===== src/rtl/zero_out_pkg.sv =====
/******************************************************************************
 * Module      : zero_out_pkg
 * Description : Shared types and defaults for the zero out-channel buffer.
 * Revision    : 1.0 - initial release
 ******************************************************************************/
`default_nettype none

package zero_out_pkg;

   localparam int DEFAULT_WIDTH = 12;
   localparam int DEFAULT_DEPTH = 16;

   typedef logic [DEFAULT_WIDTH-1:0] word_t;

   typedef enum logic [1:0] {
      IDLE  = 2'd0,
      RUN   = 2'd1,
      DRAIN = 2'd2,
      DONE  = 2'd3
   } state_t;

endpackage

`default_nettype wire


===== src/rtl/zero_out_fifo.sv =====
/******************************************************************************
 * Module      : zero_out_fifo
 * Description : Power-of-two FIFO with wrap-bit pointers, occupancy and full.
 * Revision    : 1.0 - initial release
 ******************************************************************************/
`default_nettype none

module zero_out_fifo #(
   parameter  int WIDTH = 12,
   parameter  int DEPTH = 16,
   localparam int CW    = $clog2(DEPTH) + 1,
   localparam int AW    = CW - 1
) (
   input  logic             clock,
   input  logic             reset,
   input  logic             clear,
   input  logic             push,
   input  logic             ready,
   input  logic [WIDTH-1:0] wdata,
   output logic             valid,
   output logic [WIDTH-1:0] rdata,
   output logic [CW-1:0]    count,
   output logic             full
);

   logic [CW-1:0]    wr_ptr;
   logic [CW-1:0]    rd_ptr;
   logic [WIDTH-1:0] mem [DEPTH];
   logic             empty;
   logic             pop;
   logic             wr_en;

   assign empty = (wr_ptr == rd_ptr);
   assign full  = (wr_ptr[AW] != rd_ptr[AW]) && (wr_ptr[AW-1:0] == rd_ptr[AW-1:0]);
   assign pop   = !empty && ready;
   // At full, a push only lands when the head slot is freed in the same cycle.
   assign wr_en = push && (!full || pop);

   always_ff @(posedge clock or negedge reset) begin
      if (!reset) begin
         wr_ptr <= '0;
         rd_ptr <= '0;
      end else if (clear) begin
         wr_ptr <= '0;
         rd_ptr <= '0;
      end else begin
         if (wr_en) wr_ptr <= wr_ptr + CW'(1);
         if (pop)   rd_ptr <= rd_ptr + CW'(1);
      end
   end

   always_ff @(posedge clock) begin
      if (wr_en) mem[wr_ptr[AW-1:0]] <= wdata;
   end

   assign valid = !empty;
   assign rdata = empty ? '0 : mem[rd_ptr[AW-1:0]];
   assign count = wr_ptr - rd_ptr;

endmodule

`default_nettype wire


===== src/rtl/zero_out_channel.sv =====
/******************************************************************************
 * Module      : zero_out_channel
 * Description : Buffers interpreter out-channel words, streams them over
 *               valid/ready and tracks run completion. Optional output
 *               checker enabled by macro ZERO_OUT_CHECK_EN.
 * Revision    : 1.0 - initial release
 ******************************************************************************/
`default_nettype none

module zero_out_channel
   import zero_out_pkg::*;
#(
   parameter  int MemoryElementWidth = DEFAULT_WIDTH,
   parameter  int NOut               = DEFAULT_DEPTH,
   localparam int CountWidth         = $clog2(NOut) + 1
) (
   input  logic                          clock,
   input  logic                          reset,
   input  logic                          run,
   input  logic                          outWrite,
   input  logic [MemoryElementWidth-1:0] outData,
   input  logic                          progFinished,
   output logic                          dataValid,
   input  logic                          dataReady,
   output logic [MemoryElementWidth-1:0] data,
   output logic [CountWidth-1:0]         count,
   output logic                          overflow,
`ifdef ZERO_OUT_CHECK_EN
   input  logic [MemoryElementWidth-1:0] expectData,
   output logic                          success,
   output logic [CountWidth-1:0]         mismatches,
`endif
   output logic                          done
);

   state_t state;
   state_t state_next;
   logic   push_ok;
   logic   pop;
   logic   full;

   // run wins over a same-cycle push; the word is discarded.
   assign push_ok = outWrite && !run && ((state == RUN) || (state == DRAIN));
   assign pop     = dataValid && dataReady;

   zero_out_fifo #(
      .WIDTH (MemoryElementWidth),
      .DEPTH (NOut)
   ) u_fifo (
      .clock (clock),
      .reset (reset),
      .clear (run),
      .push  (push_ok),
      .ready (dataReady),
      .wdata (outData),
      .valid (dataValid),
      .rdata (data),
      .count (count),
      .full  (full)
   );

   always_ff @(posedge clock or negedge reset) begin
      if (!reset) state <= IDLE;
      else        state <= state_next;
   end

   always_comb begin
      state_next = state;
      if (run) begin
         state_next = RUN;
      end else begin
         case (state)
            RUN:     if (progFinished) state_next = DRAIN;
            DRAIN:   if ((count == '0) && !push_ok) state_next = DONE;
            default: state_next = state;
         endcase
      end
   end

   always_comb begin
      done = (state == DONE);
   end

   always_ff @(posedge clock or negedge reset) begin
      if (!reset)                          overflow <= 1'b0;
      else if (run)                        overflow <= 1'b0;
      else if (push_ok && full && !pop)    overflow <= 1'b1;
   end

`ifdef ZERO_OUT_CHECK_EN
   always_ff @(posedge clock or negedge reset) begin
      if (!reset)
         mismatches <= '0;
      else if (run)
         mismatches <= '0;
      else if (pop && (data != expectData) && (mismatches != '1))
         mismatches <= mismatches + CountWidth'(1);
   end

   assign success = done && (mismatches == '0) && !overflow;
`endif

endmodule

`default_nettype wire


===== config.mk =====
export PLATFORM = ihp-sg13g2
export DESIGN_NAME = zero_out_channel
export DESIGN_NICKNAME = d
export VERILOG_FILES = /design/src/rtl/zero_out_pkg.sv /design/src/rtl/zero_out_fifo.sv /design/src/rtl/zero_out_channel.sv
export SDC_FILE = /design/constraint.sdc
export NUM_CORES = 1
export LEC_CHECK = 0
export ABC_AREA = 1
export BUFFER_PORTS_ARGS = -buffer_cell sg13g2_buf_1
export CAP_MARGIN = 10
export CORE_MARGIN = 20
export CORE_UTILIZATION = 67
export CTS_CLUSTER_DIAMETER = 60
export CTS_CLUSTER_SIZE = 7
export DETAILED_ROUTE_END_ITERATION = 10
export PLACE_DENSITY = 0.91
export SLEW_MARGIN = 0
export SYNTH_ARGS = -nofsm -noshare
export SYNTH_HDL_FRONTEND = slang
export SYNTH_SLANG_ARGS = --single-unit

===== constraint.sdc =====
create_clock -name clock -period 1.9 [get_ports clock]
set_input_delay 0.095 -clock clock [delete_from_list [all_inputs] [get_ports clock]]
set_output_delay 0.095 -clock clock [all_outputs]
set_load 0.02 [all_outputs]

==> summary.md, run 1 <==
| Metric | Value |
|---|---|
| R2r worst-path depth | `8` |
| Wirelength, routed | `47800 um` |
| Antenna-violating nets left | `0` |
| Metal3 WL | `19900 um` |
| CTS tree | `done` |
| Clock power frac | `30.8%` |
| Netlist cell types | `24` |
| Internal Pwr Total | `10.1 mW` |
| Combinational share of power | `19.4%` |
| Sw Pwr | `3.33 mW` |
| Num rows | `45` |
| DRT iter0 DRCs | `863` |
| Finished Layout Cells | `1752` |
| Syn-to-layout area delta | `16.7%` |
| Top-Level Pins | `38` |
| Global-route wire length before repair | `74600 um` |
| Clk buf depth | `3` |
| Share of the clock period used by the worst path | `93.9%` |
| Seq cells post-synth | `205` |
| Post-DP HPWL | `34200 um` |
| Clock transition at the registers of the reported paths | `0.02 ns` |
| RSZ-0062 raised after global routing | `false` |
| Worst path max stage delay | `0.26 ns` |
| Slew HR | `80.8%` |
| Clk_skew | `0.00964 ns` |
| Die width | `215 um` |
| Ys Warns | `1` |
| Worst r2r src | `state[0]` |
| # clock sinks | `205` |
| Initial Utilization | `69.2%` |
| Leakage | `511 nW` |
| Core Area | `29700 um2` |
| WL Metal2 | `22600 um` |
| Max IR drop VDD | `13700 uV` |
| Critical path buffers and inverters | `4` |
| Hold Path Class | `in -> reg` |
| CP required | `1.80 ns` |
| Nets | `1766` |
| TritonCTS Buffers | `39` |
| Layout cell share with drive strength beyond 1 | `10.1%` |
| CP top delay family | `buffers and inverters` |
| Min Tclk post-route | `1.78 ns` |
| Synth area leaders | `dfrbpq_1 (49%), nand2_1 (14%), nand3_1 (13%)` |
| Seq pwr share | `49.8%` |
| Clock root buffer | `buf_8` |
| Placed cell count | `1705` |
| Reg2reg end | `u_fifo.mem[13][0]` |
| DR vias/cell | `6.34` |
| DR WL/cell | `27.3 um` |
| Pwr dens | `560 nW/um2` |
| Clock latency on the worst-skew pair | `0.29 ns` |
| Die area | `46300 um2` |
| Vias in the first global route | `10.7k` |
| Remaining Overflow, GRT | `0` |
| Tap cells | `0` |
| Max Freq | `560 MHz` |
| Switching share of total power | `24.8%` |
| Routability cong. | `0.523` |
| Syn Area/Cell | `14.5 um2` |
| Most frequent CP cell | `buf_1` |
| R2R Setup Slk | `0.13 ns` |
| CP Capture Type | `primary output` |
| Largest net degree at the start of global routing | `9` |
| Crit Path Max Fanout | `7` |
| Share of the synthesized area in the top cell type | `48.8%` |
| Critical path class | `reg -> out` |
| Status | `completed` |
| N_diodes | `0` |
| H-tree Lvls | `3` |
| Mapped Cells | `1418` |
| Setup TNS Final | `0 ns` |
| Hold Path End | `u_fifo.mem[14][7]` |
| Measured slew at the worst slew-check pin | `0.482 ns` |
| Max_cap viols | `0` |
| Die extent in y | `215 um` |
| Initial antenna violation count | `0` |
| Metal4 wire length | `5150 um` |
| CP Launch Type | `register` |
| Post-Syn Area | `20600 um2` |
| Final hold vios | `0` |
| Pre-antenna DRT Iters | `7` |
| Vias after detailed routing | `11.1k` |
| Slew Viols, Final | `0` |
| Worst path slowest cell | `dfrbpq_1` |
| Tot GR Track Use | `13.9%` |
| Critical-path cell list | `inv_1, buf_1, buf_1, a21oi_1, o21ai_1, a21oi_1, nor3_1, nor2_1, buf_1` |
| Hold path cells | `3` |
| Hold WS | `0.0319 ns` |
| I/O Buffers | `37` |
| Final setup fails | `0` |
| Max-fanout violation count | `0` |
| Hold Crit Start | `outData[7]` |
| Overall power | `13.4 mW` |
| Worst EP arrival | `1.69 ns` |
| Yosys top cell by area | `dfrbpq_1` |
| Register area share after synthesis | `48.8%` |
| Residual DRC | `0` |
## power groups by stage
stage	clock, mW	sequential, mW	combinational [mW]
4_1_cts	4.14	6.69	2.53
2_1_floorplan	0	6.64	1.69
3_5_place_dp	0	6.73	2.46
3_3_place_gp	0	6.71	2.38
6_report	4.15	6.69	2.60
5_1_grt	4.30	6.73	2.84
## what timing repair did
item,in CTS,in global routing
gates resized for setup,1,11
hold buffers,2,0
pin swaps,0,0
setup endpoints to repair,2,10
hold endpoints to repair,2,0
setup buffers,0,0
## flip-flops by register name, summed over array words and instances (netlist names)
register / count
overflow: 1
u_fifo.rd_ptr: 5
u_fifo.wr_ptr: 5
state: 2
u_fifo.mem: 192
## cell usage in the layout (no fill, tap or decap), drive strengths merged, types with 18 or more instances in the layout
cell / instances
inv: 90
nor2: 18
o21ai: 70
tiehi: 192
a21oi: 64
dfrbpq: 205
nand3: 284
buf: 265
nand4: 18
nand2: 496
## worst min-delay path, stage by stage
cell,delay (ns)
buf_1,0.09
nand3_1,0.06
nand2_1,0.04
## final cells by class
type	count	area [um2]
inverters	86	472
tie cells	192	1390
clock buffers	41	1660
repair buffers	226	1770
multi-input cells	998	8630
fillers	1145	5720
flip-flops and latches	205	10000
clock inverters	4	23.6
## cells in the mapped netlist, drive strengths merged
cell type	number
nor2	18
nor3	11
dfrbpq	205
inv	86
tiehi	1
a22oi	1
nand2	496
xnor2	11
o21ai	70
xor2	1
buf	128
nand2b	10
a21oi	64
nor2b	5
nand3	284
and3	9
nand4	18
## per-stage QoR
step / worst slack [ns] / cell area, um2 / utilization [%]
6_report: 0.116 / 24000 / 80.7
3_5_place_dp: 0.243 / 22300 / 74.9
2_1_floorplan: 0.754 / 22000 / -
3_3_place_gp: 0.317 / 22300 / 74.9
4_1_cts: 0.0587 / 24000 / 80.7
5_1_grt: 0.0102 / 24000 / 80.7
## routing by layer
metal / track usage, % / share of wire (%) / up-vias
Metal5: 0 / 0.14 / -
Metal3: 20.5 / 42 / 807
Metal1: - / - / 5245
Metal2: 36.0 / 47 / 5045
Metal4: 1.03 / 11 / 19
## worst max-delay path by stage
stage,startpoint,to,slack (ns),depth (start not counted)
6_report,u_fifo.rd_ptr[2],data[11],0.12,9
4_1_cts,u_fifo.rd_ptr[2],data[7],0.06,9
2_1_floorplan,state[1],u_fifo.mem[9][10],0.75,9
5_1_grt,u_fifo.rd_ptr[0],data[5],0.01,9
3_5_place_dp,u_fifo.wr_ptr[2],u_fifo.mem[6][3],0.24,5
3_3_place_gp,u_fifo.wr_ptr[2],u_fifo.mem[6][9],0.32,5
## cells by family after synthesis
family	after synthesis	synth area share [%]
AOI/OAI and AO/OA	135	5.96
xor gates and xnor gates	12	0.847
buffers and inverters	214	9.15
DFF	205	48.8
other	1	0.0353
and+or+nand+nor	851	35.2
(Power assumes the default switching activity.)
==> run 2, diff against run 1 <==
--- a/config.mk
+++ b/config.mk
@@ -8,12 +8,14 @@
 export ABC_AREA = 1
 export BUFFER_PORTS_ARGS = -buffer_cell sg13g2_buf_1
 export CAP_MARGIN = 10
+export CELL_PAD_IN_SITES_DETAIL_PLACEMENT = 1
+export CELL_PAD_IN_SITES_GLOBAL_PLACEMENT = 1
 export CORE_MARGIN = 20
-export CORE_UTILIZATION = 67
+export CORE_UTILIZATION = 50
 export CTS_CLUSTER_DIAMETER = 60
 export CTS_CLUSTER_SIZE = 7
 export DETAILED_ROUTE_END_ITERATION = 10
-export PLACE_DENSITY = 0.91
+export PLACE_DENSITY = 0.86
 export SLEW_MARGIN = 0
 export SYNTH_ARGS = -nofsm -noshare
 export SYNTH_HDL_FRONTEND = slang
==> run 2 against run 1 <==
Sequential share of layout area decreased by 0.41 points. Total power increased by 2.4%. Utilization decreased by 20 points. Critical path type unchanged. Critical endpoint is now data[0]. Largest cell class unchanged.
==> summary.md, run 2 (same netlist as run 1, synthesis figures left out) <==
| Metric | Value |
|---|---|
| Initial antenna violation count | `0 (unchanged)` |
| CP Launch Type | `register (unchanged)` |
| DR WL/cell | `28.3 um (was 27.3 um)` |
| I/O Buffers | `37 (unchanged)` |
| Clk buf depth | `3 (unchanged)` |
| Hold Path Class | `in -> reg (unchanged)` |
| Slew HR | `86.3% (was 80.8%)` |
| Fillers | `2818 (was 1145)` |
| Final hold vios | `0 (unchanged)` |
| Global-route wire length before repair | `77800 um (was 74600 um)` |
| Nets | `1781 (was 1766)` |
| Global routing usage on Metal3 | `17.4% (was 20.5%)` |
| Antenna-violating nets left | `0 (unchanged)` |
| Leakage | `886 nW (was 511 nW)` |
| Measured slew at the worst slew-check pin | `0.345 ns (was 0.482 ns)` |
| Syn-to-layout area delta | `17.8% (was 16.7%)` |
| Clk_skew | `0.00832 ns (was 0.00964 ns)` |
| Fin area | `24200 um2 (was 24000 um2)` |
| Die area | `59000 um2 (was 46300 um2)` |
| Top-Level Pins | `38 (unchanged)` |
| Routability cong. | `0.476 (was 0.523)` |
| Core Area | `39800 um2 (was 29700 um2)` |
| Most frequent cells in the layout | `nand2_1 (401), nand3_1 (284), dfrbpq_1 (204), buf_1 (198), tiehi (192) (was nand2_1 (401), nand3_1 (284), dfrbpq_1 (204), buf_1 (193), tiehi (192))` |
| DR vias/cell | `5.96 (was 6.34)` |
| Max reg flops | `192 (unchanged)` |
| Clock latency on the worst-skew pair | `0.30 ns (was 0.29 ns)` |
| Slew Viols, Final | `0 (unchanged)` |
| TritonCTS Buffers | `41 (was 39)` |
| Worst EP arrival | `1.70 ns (was 1.69 ns)` |
| Vias in the first global route | `11.0k (was 10.7k)` |
| CP Capture Type | `primary output (unchanged)` |
| Initial Utilization | `51.7% (was 69.2%)` |
| Die width | `243 um (was 215 um)` |
| H-tree Lvls | `3 (unchanged)` |
| # clock sinks | `205 (unchanged)` |
| Worst path slowest cell | `dfrbpq_1 (unchanged)` |
| Pwr dens | `568 nW/um2 (was 560 nW/um2)` |
| Overall power | `13.8 mW (was 13.4 mW)` |
| Max IR drop VDD | `21000 uV (was 13700 uV)` |
| CP required | `1.80 ns (about the same)` |
| Largest net degree at the start of global routing | `9 (unchanged)` |
| Grt Metal2 use | `28.8% (was 36.0%)` |
| Critical path class | `reg -> out (unchanged)` |
| Residual DRC | `0 (unchanged)` |
| Max-fanout violation count | `0 (unchanged)` |
| CTS tree | `done (unchanged)` |
| Num rows | `52 (was 45)` |
| Pre-antenna DRT Iters | `5 (was 7)` |
| Clock transition at the registers of the reported paths | `0.02 ns (about the same)` |
| Crit Path Max Fanout | `8 (was 7)` |
| Min Tclk post-route | `1.80 ns (was 1.78 ns)` |
| Max Freq | `556 MHz (was 560 MHz)` |
| Vias after detailed routing | `10.6k (was 11.1k)` |
| Setup TNS Final | `0 ns (unchanged)` |
| Tap cells | `0 (unchanged)` |
| Commonest non-fill, non-tap cell in the layout | `nand2_1 (unchanged)` |
| Wirelength, routed | `50200 um (was 47800 um)` |
| Status | `completed (unchanged)` |
| Share of the clock period used by the worst path | `94.7% (was 93.9%)` |
| Remaining Overflow, GRT | `0 (unchanged)` |
| Most Crowded Layer GR | `Metal2 (unchanged)` |
| Critical-path cell list | `buf_8, buf_1, buf_2, a21oi_1, o21ai_1, nand3_1, nand3_1, and3_1, buf_1 (was inv_1, buf_1, buf_1, a21oi_1, o21ai_1, a21oi_1, nor3_1, nor2_1, buf_1)` |
| Tot GR Track Use | `11.3% (was 13.9%)` |
| GR Layer Usage Metal4 | `0.118% (was 1.03%)` |
| Worst path max stage delay | `0.27 ns (was 0.26 ns)` |
| Layout cell share with drive strength beyond 1 | `10.9% (was 10.1%)` |
| DRT iter0 DRCs | `592 (was 863)` |
| N_diodes | `0 (unchanged)` |
| Clock root buffer | `buf_8 (unchanged)` |
| Placement Cell Area | `22300 um2 (about the same)` |
| Post-DP HPWL | `37800 um (was 34200 um)` |
| RSZ-0062 raised after global routing | `false (unchanged)` |
| Die extent in y | `243 um (was 215 um)` |
| Final setup fails | `0 (unchanged)` |
| Max_cap viols | `0 (unchanged)` |
## run 2: cell type report
cell class | instances | area [um2] | area share (%)
Timing Repair Buffer | 239 | 1890 | 7.80
Inverter | 86 | 474 | 1.95
Sequential cell | 205 | 10000 | 41.4
Multi-Input combinational cell | 998 | 8650 | 35.7
Clock inverter | 8 | 47.2 | 0.195
Clock buffer | 44 | 1730 | 7.16
Tie cell | 192 | 1390 | 5.75
## run 2: power by group
part / switching, mW / internal (mW)
logic: 1.86 / 0.854
registers: 0.189 / 6.49
clock network: 1.45 / 2.92
total: 3.50 / 10.3
## run 2: repair_timing
| action | CTS | global route |
|---|---|---|
| hold buffers | 3 | 0 |
| endpoints found under the hold margin | 5 | 0 |
| endpoints found under the setup margin | 12 | 32 |
| pin swaps | 0 | 2 |
| resized for setup | 7 | 22 |
| setup buffers | 0 | 7 |
## run 2: layer usage
metal | share of wire, % | routed length (um)
Metal2 | 52 | 26400
Metal5 | 0.13 | 65
Metal4 | 4.1 | 2050
Metal3 | 43 | 21700
## run 2: through the flow
step	util (%)	setup slack (ns)	hold slack, ns	instances
floorplan	-	0.754	0.192	1609
global placement	55.9	0.146	0.279	1710
detailed placement	55.9	0.0902	0.284	1710
CTS	60.6	0.00619	0.0284	1765
global route	60.9	0.0109	0.0277	1772
finish	60.9	0.101	0.0509	1772
## run 2: worst max-delay path, delay by kind of cell, from the launching register on
| family | cells | cell delay [ns] |
|---|---|---|
| buffers and inverters | 4 | 0.61 |
| and+or+nand+nor | 3 | 0.39 |
| DFF | 1 | 0.27 |
| AOI/OAI and AO/OA | 2 | 0.13 |
## run 2: final timing paths
path	startpoint	end	slack (ns)	cells after the start
max	u_fifo.rd_ptr[2]	data[0]	0.10	9
min	outData[8]	u_fifo.mem[1][8]	0.05	3
max reg2reg	state[1]	u_fifo.mem[3][2]	0.14	8
min reg2reg	u_fifo.mem[15][2]	u_fifo.mem[15][2]	0.29	2
max in group asynchronous	reset	u_fifo.wr_ptr[1]	1.47	2
min in group asynchronous	reset	u_fifo.rd_ptr[4]	0.11	1
==> run 3, diff against run 2 <==
--- a/config.mk
+++ b/config.mk
@@ -6,7 +6,7 @@
 export NUM_CORES = 1
 export LEC_CHECK = 0
 export ABC_AREA = 1
-export BUFFER_PORTS_ARGS = -buffer_cell sg13g2_buf_1
+export BUFFER_PORTS_ARGS = -buffer_cell sg13g2_buf_2
 export CAP_MARGIN = 10
 export CELL_PAD_IN_SITES_DETAIL_PLACEMENT = 1
 export CELL_PAD_IN_SITES_GLOBAL_PLACEMENT = 1
==> run 3 against run 2 <==
Non-clock buffer count down 9. Global-route usage up 0.71 points. First-iteration DRC count up 30%. Clock-buffer cell count up 2.
==> summary.md, run 3 (same netlist as run 1, synthesis figures left out) <==
| Metric | Value |
|---|---|
| Status | `completed (unchanged)` |
| Overall power | `14.0 mW (was 13.8 mW)` |
| Placed cell count | `1700 (was 1710)` |
| Nets | `1772 (was 1781)` |
| Hold path cells | `3 (unchanged)` |
| Antenna-violating nets left | `0 (unchanged)` |
| Hold Crit Start | `outData[3] (was outData[8])` |
| Clk_skew | `0.0148 ns (was 0.00832 ns)` |
| Max-fanout violation count | `0 (unchanged)` |
| Top-Level Pins | `38 (unchanged)` |
| Largest net degree at the start of global routing | `9 (unchanged)` |
| # clock sinks | `205 (unchanged)` |
| Hold Path End | `u_fifo.mem[12][3] (was u_fifo.mem[1][8])` |
| Final hold vios | `0 (unchanged)` |
| Initial Utilization | `51.7% (unchanged)` |
| Fillers | `2765 (was 2818)` |
| Critical path class | `reg -> out (unchanged)` |
| Pre-antenna DRT Iters | `5 (unchanged)` |
| TritonCTS Buffers | `41 (unchanged)` |
| Share of the clock period used by the worst path | `99.1% (was 94.7%)` |
| CTS tree | `done (unchanged)` |
| Residual DRC | `0 (unchanged)` |
| CP required | `1.80 ns (about the same)` |
| Hold Path Class | `in -> reg (unchanged)` |
| Num rows | `52 (unchanged)` |
| Initial antenna violation count | `0 (unchanged)` |
| Tot GR Track Use | `12.0% (was 11.3%)` |
| Clock power frac | `31.7% (was 31.8%)` |
| Tap cells | `0 (unchanged)` |
| CP Capture Type | `primary output (unchanged)` |
| Min Tclk post-route | `1.88 ns (was 1.80 ns)` |
| Switching share of total power | `25.5% (was 25.4%)` |
| Fin area | `24400 um2 (was 24200 um2)` |
| Pwr dens | `574 nW/um2 (was 568 nW/um2)` |
| Routability cong. | `0.478 (was 0.476)` |
| Post-DP HPWL | `39500 um (was 37800 um)` |
| Slew Viols, Final | `0 (unchanged)` |
| Internal Pwr Total | `10.4 mW (was 10.3 mW)` |
| RSZ-0062 raised after global routing | `true (was false)` |
| Reg2reg end | `u_fifo.mem[3][9] (was u_fifo.mem[3][2])` |
| Clk buf depth | `3 (unchanged)` |
| R2R Setup Slk | `0.11 ns (was 0.14 ns)` |
| Seq pwr share | `47.7% (was 48.5%)` |
| Sw Pwr | `3.57 mW (was 3.50 mW)` |
| Clock transition at the registers of the reported paths | `0.03 ns (was 0.02 ns)` |
| Most frequent cells in the layout | `nand2_1 (401), nand3_1 (284), dfrbpq_1 (204), tiehi (192), buf_1 (126) (was nand2_1 (401), nand3_1 (284), dfrbpq_1 (204), buf_1 (198), tiehi (192))` |
| DR vias/cell | `6.10 (was 5.96)` |
| Measured slew at the worst slew-check pin | `0.549 ns (was 0.345 ns)` |
| Max IR drop VDD | `12400 uV (was 21000 uV)` |
| Die width | `243 um (unchanged)` |
| Global-route wire length before repair | `81500 um (was 77800 um)` |
| Max_cap viols | `0 (unchanged)` |
| Clock root buffer | `buf_8 (unchanged)` |
| Remaining Overflow, GRT | `0 (unchanged)` |
| Final setup fails | `0 (unchanged)` |
| Crit Path Max Fanout | `8 (unchanged)` |
| Layout cell share with drive strength beyond 1 | `14.1% (was 10.9%)` |
| DR WL/cell | `30.6 um (was 28.3 um)` |
| Die extent in y | `243 um (unchanged)` |
| Vias in the first global route | `11.0k (about the same)` |
| Wirelength, routed | `54000 um (was 50200 um)` |
| Worst EP arrival | `1.79 ns (was 1.70 ns)` |
| Slew HR | `78.1% (was 86.3%)` |
| Commonest non-fill, non-tap cell in the layout | `nand2_1 (unchanged)` |
| Die area | `59000 um2 (unchanged)` |
| R2r worst-path depth | `8 (unchanged)` |
| Clock latency on the worst-skew pair | `0.30 ns (about the same)` |
| Finished Layout Cells | `1761 (was 1772)` |
| Worst r2r src | `state[1] (unchanged)` |
| Setup TNS Final | `0 ns (unchanged)` |
| H-tree Lvls | `3 (unchanged)` |
| Placement Cell Area | `22300 um2 (about the same)` |
| Max Freq | `531 MHz (was 556 MHz)` |
| Syn-to-layout area delta | `18.5% (was 17.8%)` |
| N_diodes | `0 (unchanged)` |
| Combinational share of power | `20.6% (was 19.7%)` |
| I/O Buffers | `37 (unchanged)` |
| Hold WS | `0.0188 ns (was 0.0509 ns)` |
| Dpl ws | `0.123 ns (was 0.0902 ns)` |
| Max reg flops | `192 (unchanged)` |
| DRT iter0 DRCs | `772 (was 592)` |
| Final WS setup | `0.0173 ns (was 0.101 ns)` |
| Leakage | `890 nW (was 886 nW)` |
| Core Area | `39800 um2 (unchanged)` |
| CP Launch Type | `register (unchanged)` |
| Post-layout util | `61.2% (was 60.9%)` |
| Vias after detailed routing | `10.7k (was 10.6k)` |
run 3: cell types whose count changed in the layout (fill, tap and decap cells not counted), sizes merged:
cell	before	now
buf	280	270
dlygate4sd3	3	6
inv	94	90
run 3: critical path, stage by stage, from the launching register on:
cell	delay, ns
dfrbpq_2	0.22
buf_2	0.12
buf_2	0.14
buf_2	0.16
buf_2	0.15
a21oi_1	0.08
o21ai_1	0.08
nand3_1	0.23
nand3_1	0.08
and3_1	0.13
buf_2	0.10
run 3: how the worst max path moves through the flow:
| stage | end | cells past startpoint | start | slack [ns] |
|---|---|---|---|---|
| floorplan | u_fifo.mem[9][10] | 9 | state[1] | 0.75 |
| global placement | u_fifo.mem[10][5] | 9 | state[1] | 0.20 |
| detailed placement | u_fifo.mem[2][9] | 8 | state[1] | 0.12 |
| CTS | data[7] | 7 | u_fifo.rd_ptr[3] | 0.006 |
| global route | data[5] | 10 | u_fifo.rd_ptr[0] | -0.07 |
| finish | data[5] | 10 | u_fifo.rd_ptr[0] | 0.02 |
run 3: power groups by stage:
stage               logic [mW]  registers, mW  clock network [mW]
finish                    2.88           6.68                4.44
global route              3.16           6.71                4.62
CTS                       2.79           6.67                4.42
detailed placement        2.71           6.72                   0
global placement          2.63           6.70                   0
floorplan                 1.69           6.64                   0
run 3: cell type report:
class                           count  area (um2)  share of cell area (%)
Clock buffer                       46        1780                    7.31
Clock inverter                      4        21.8                  0.0893
Multi-Input combinational cell    998        8640                    35.4
Timing Repair Buffer              230        2020                    8.29
Sequential cell                   205       10000                    41.2
Tie cell                          192        1390                    5.72
Inverter                           86         472                    1.94
run 3: what timing repair did:
item	in CTS	in global routing
hold endpoints to repair	8	0
setup endpoints to repair	6	56
cloned	0	0
setup buffers	0	5
pin swaps	3	7
gates resized for setup	11	25
hold buffers	6	0
run 3: per-layer routing:
metal,vias up,global-route usage (%),wire length (um)
Metal1,5251,-,-
Metal5,-,0,91
Metal4,11,0.481,2980
Metal2,5095,30.5,28100
Metal3,388,18.3,22800
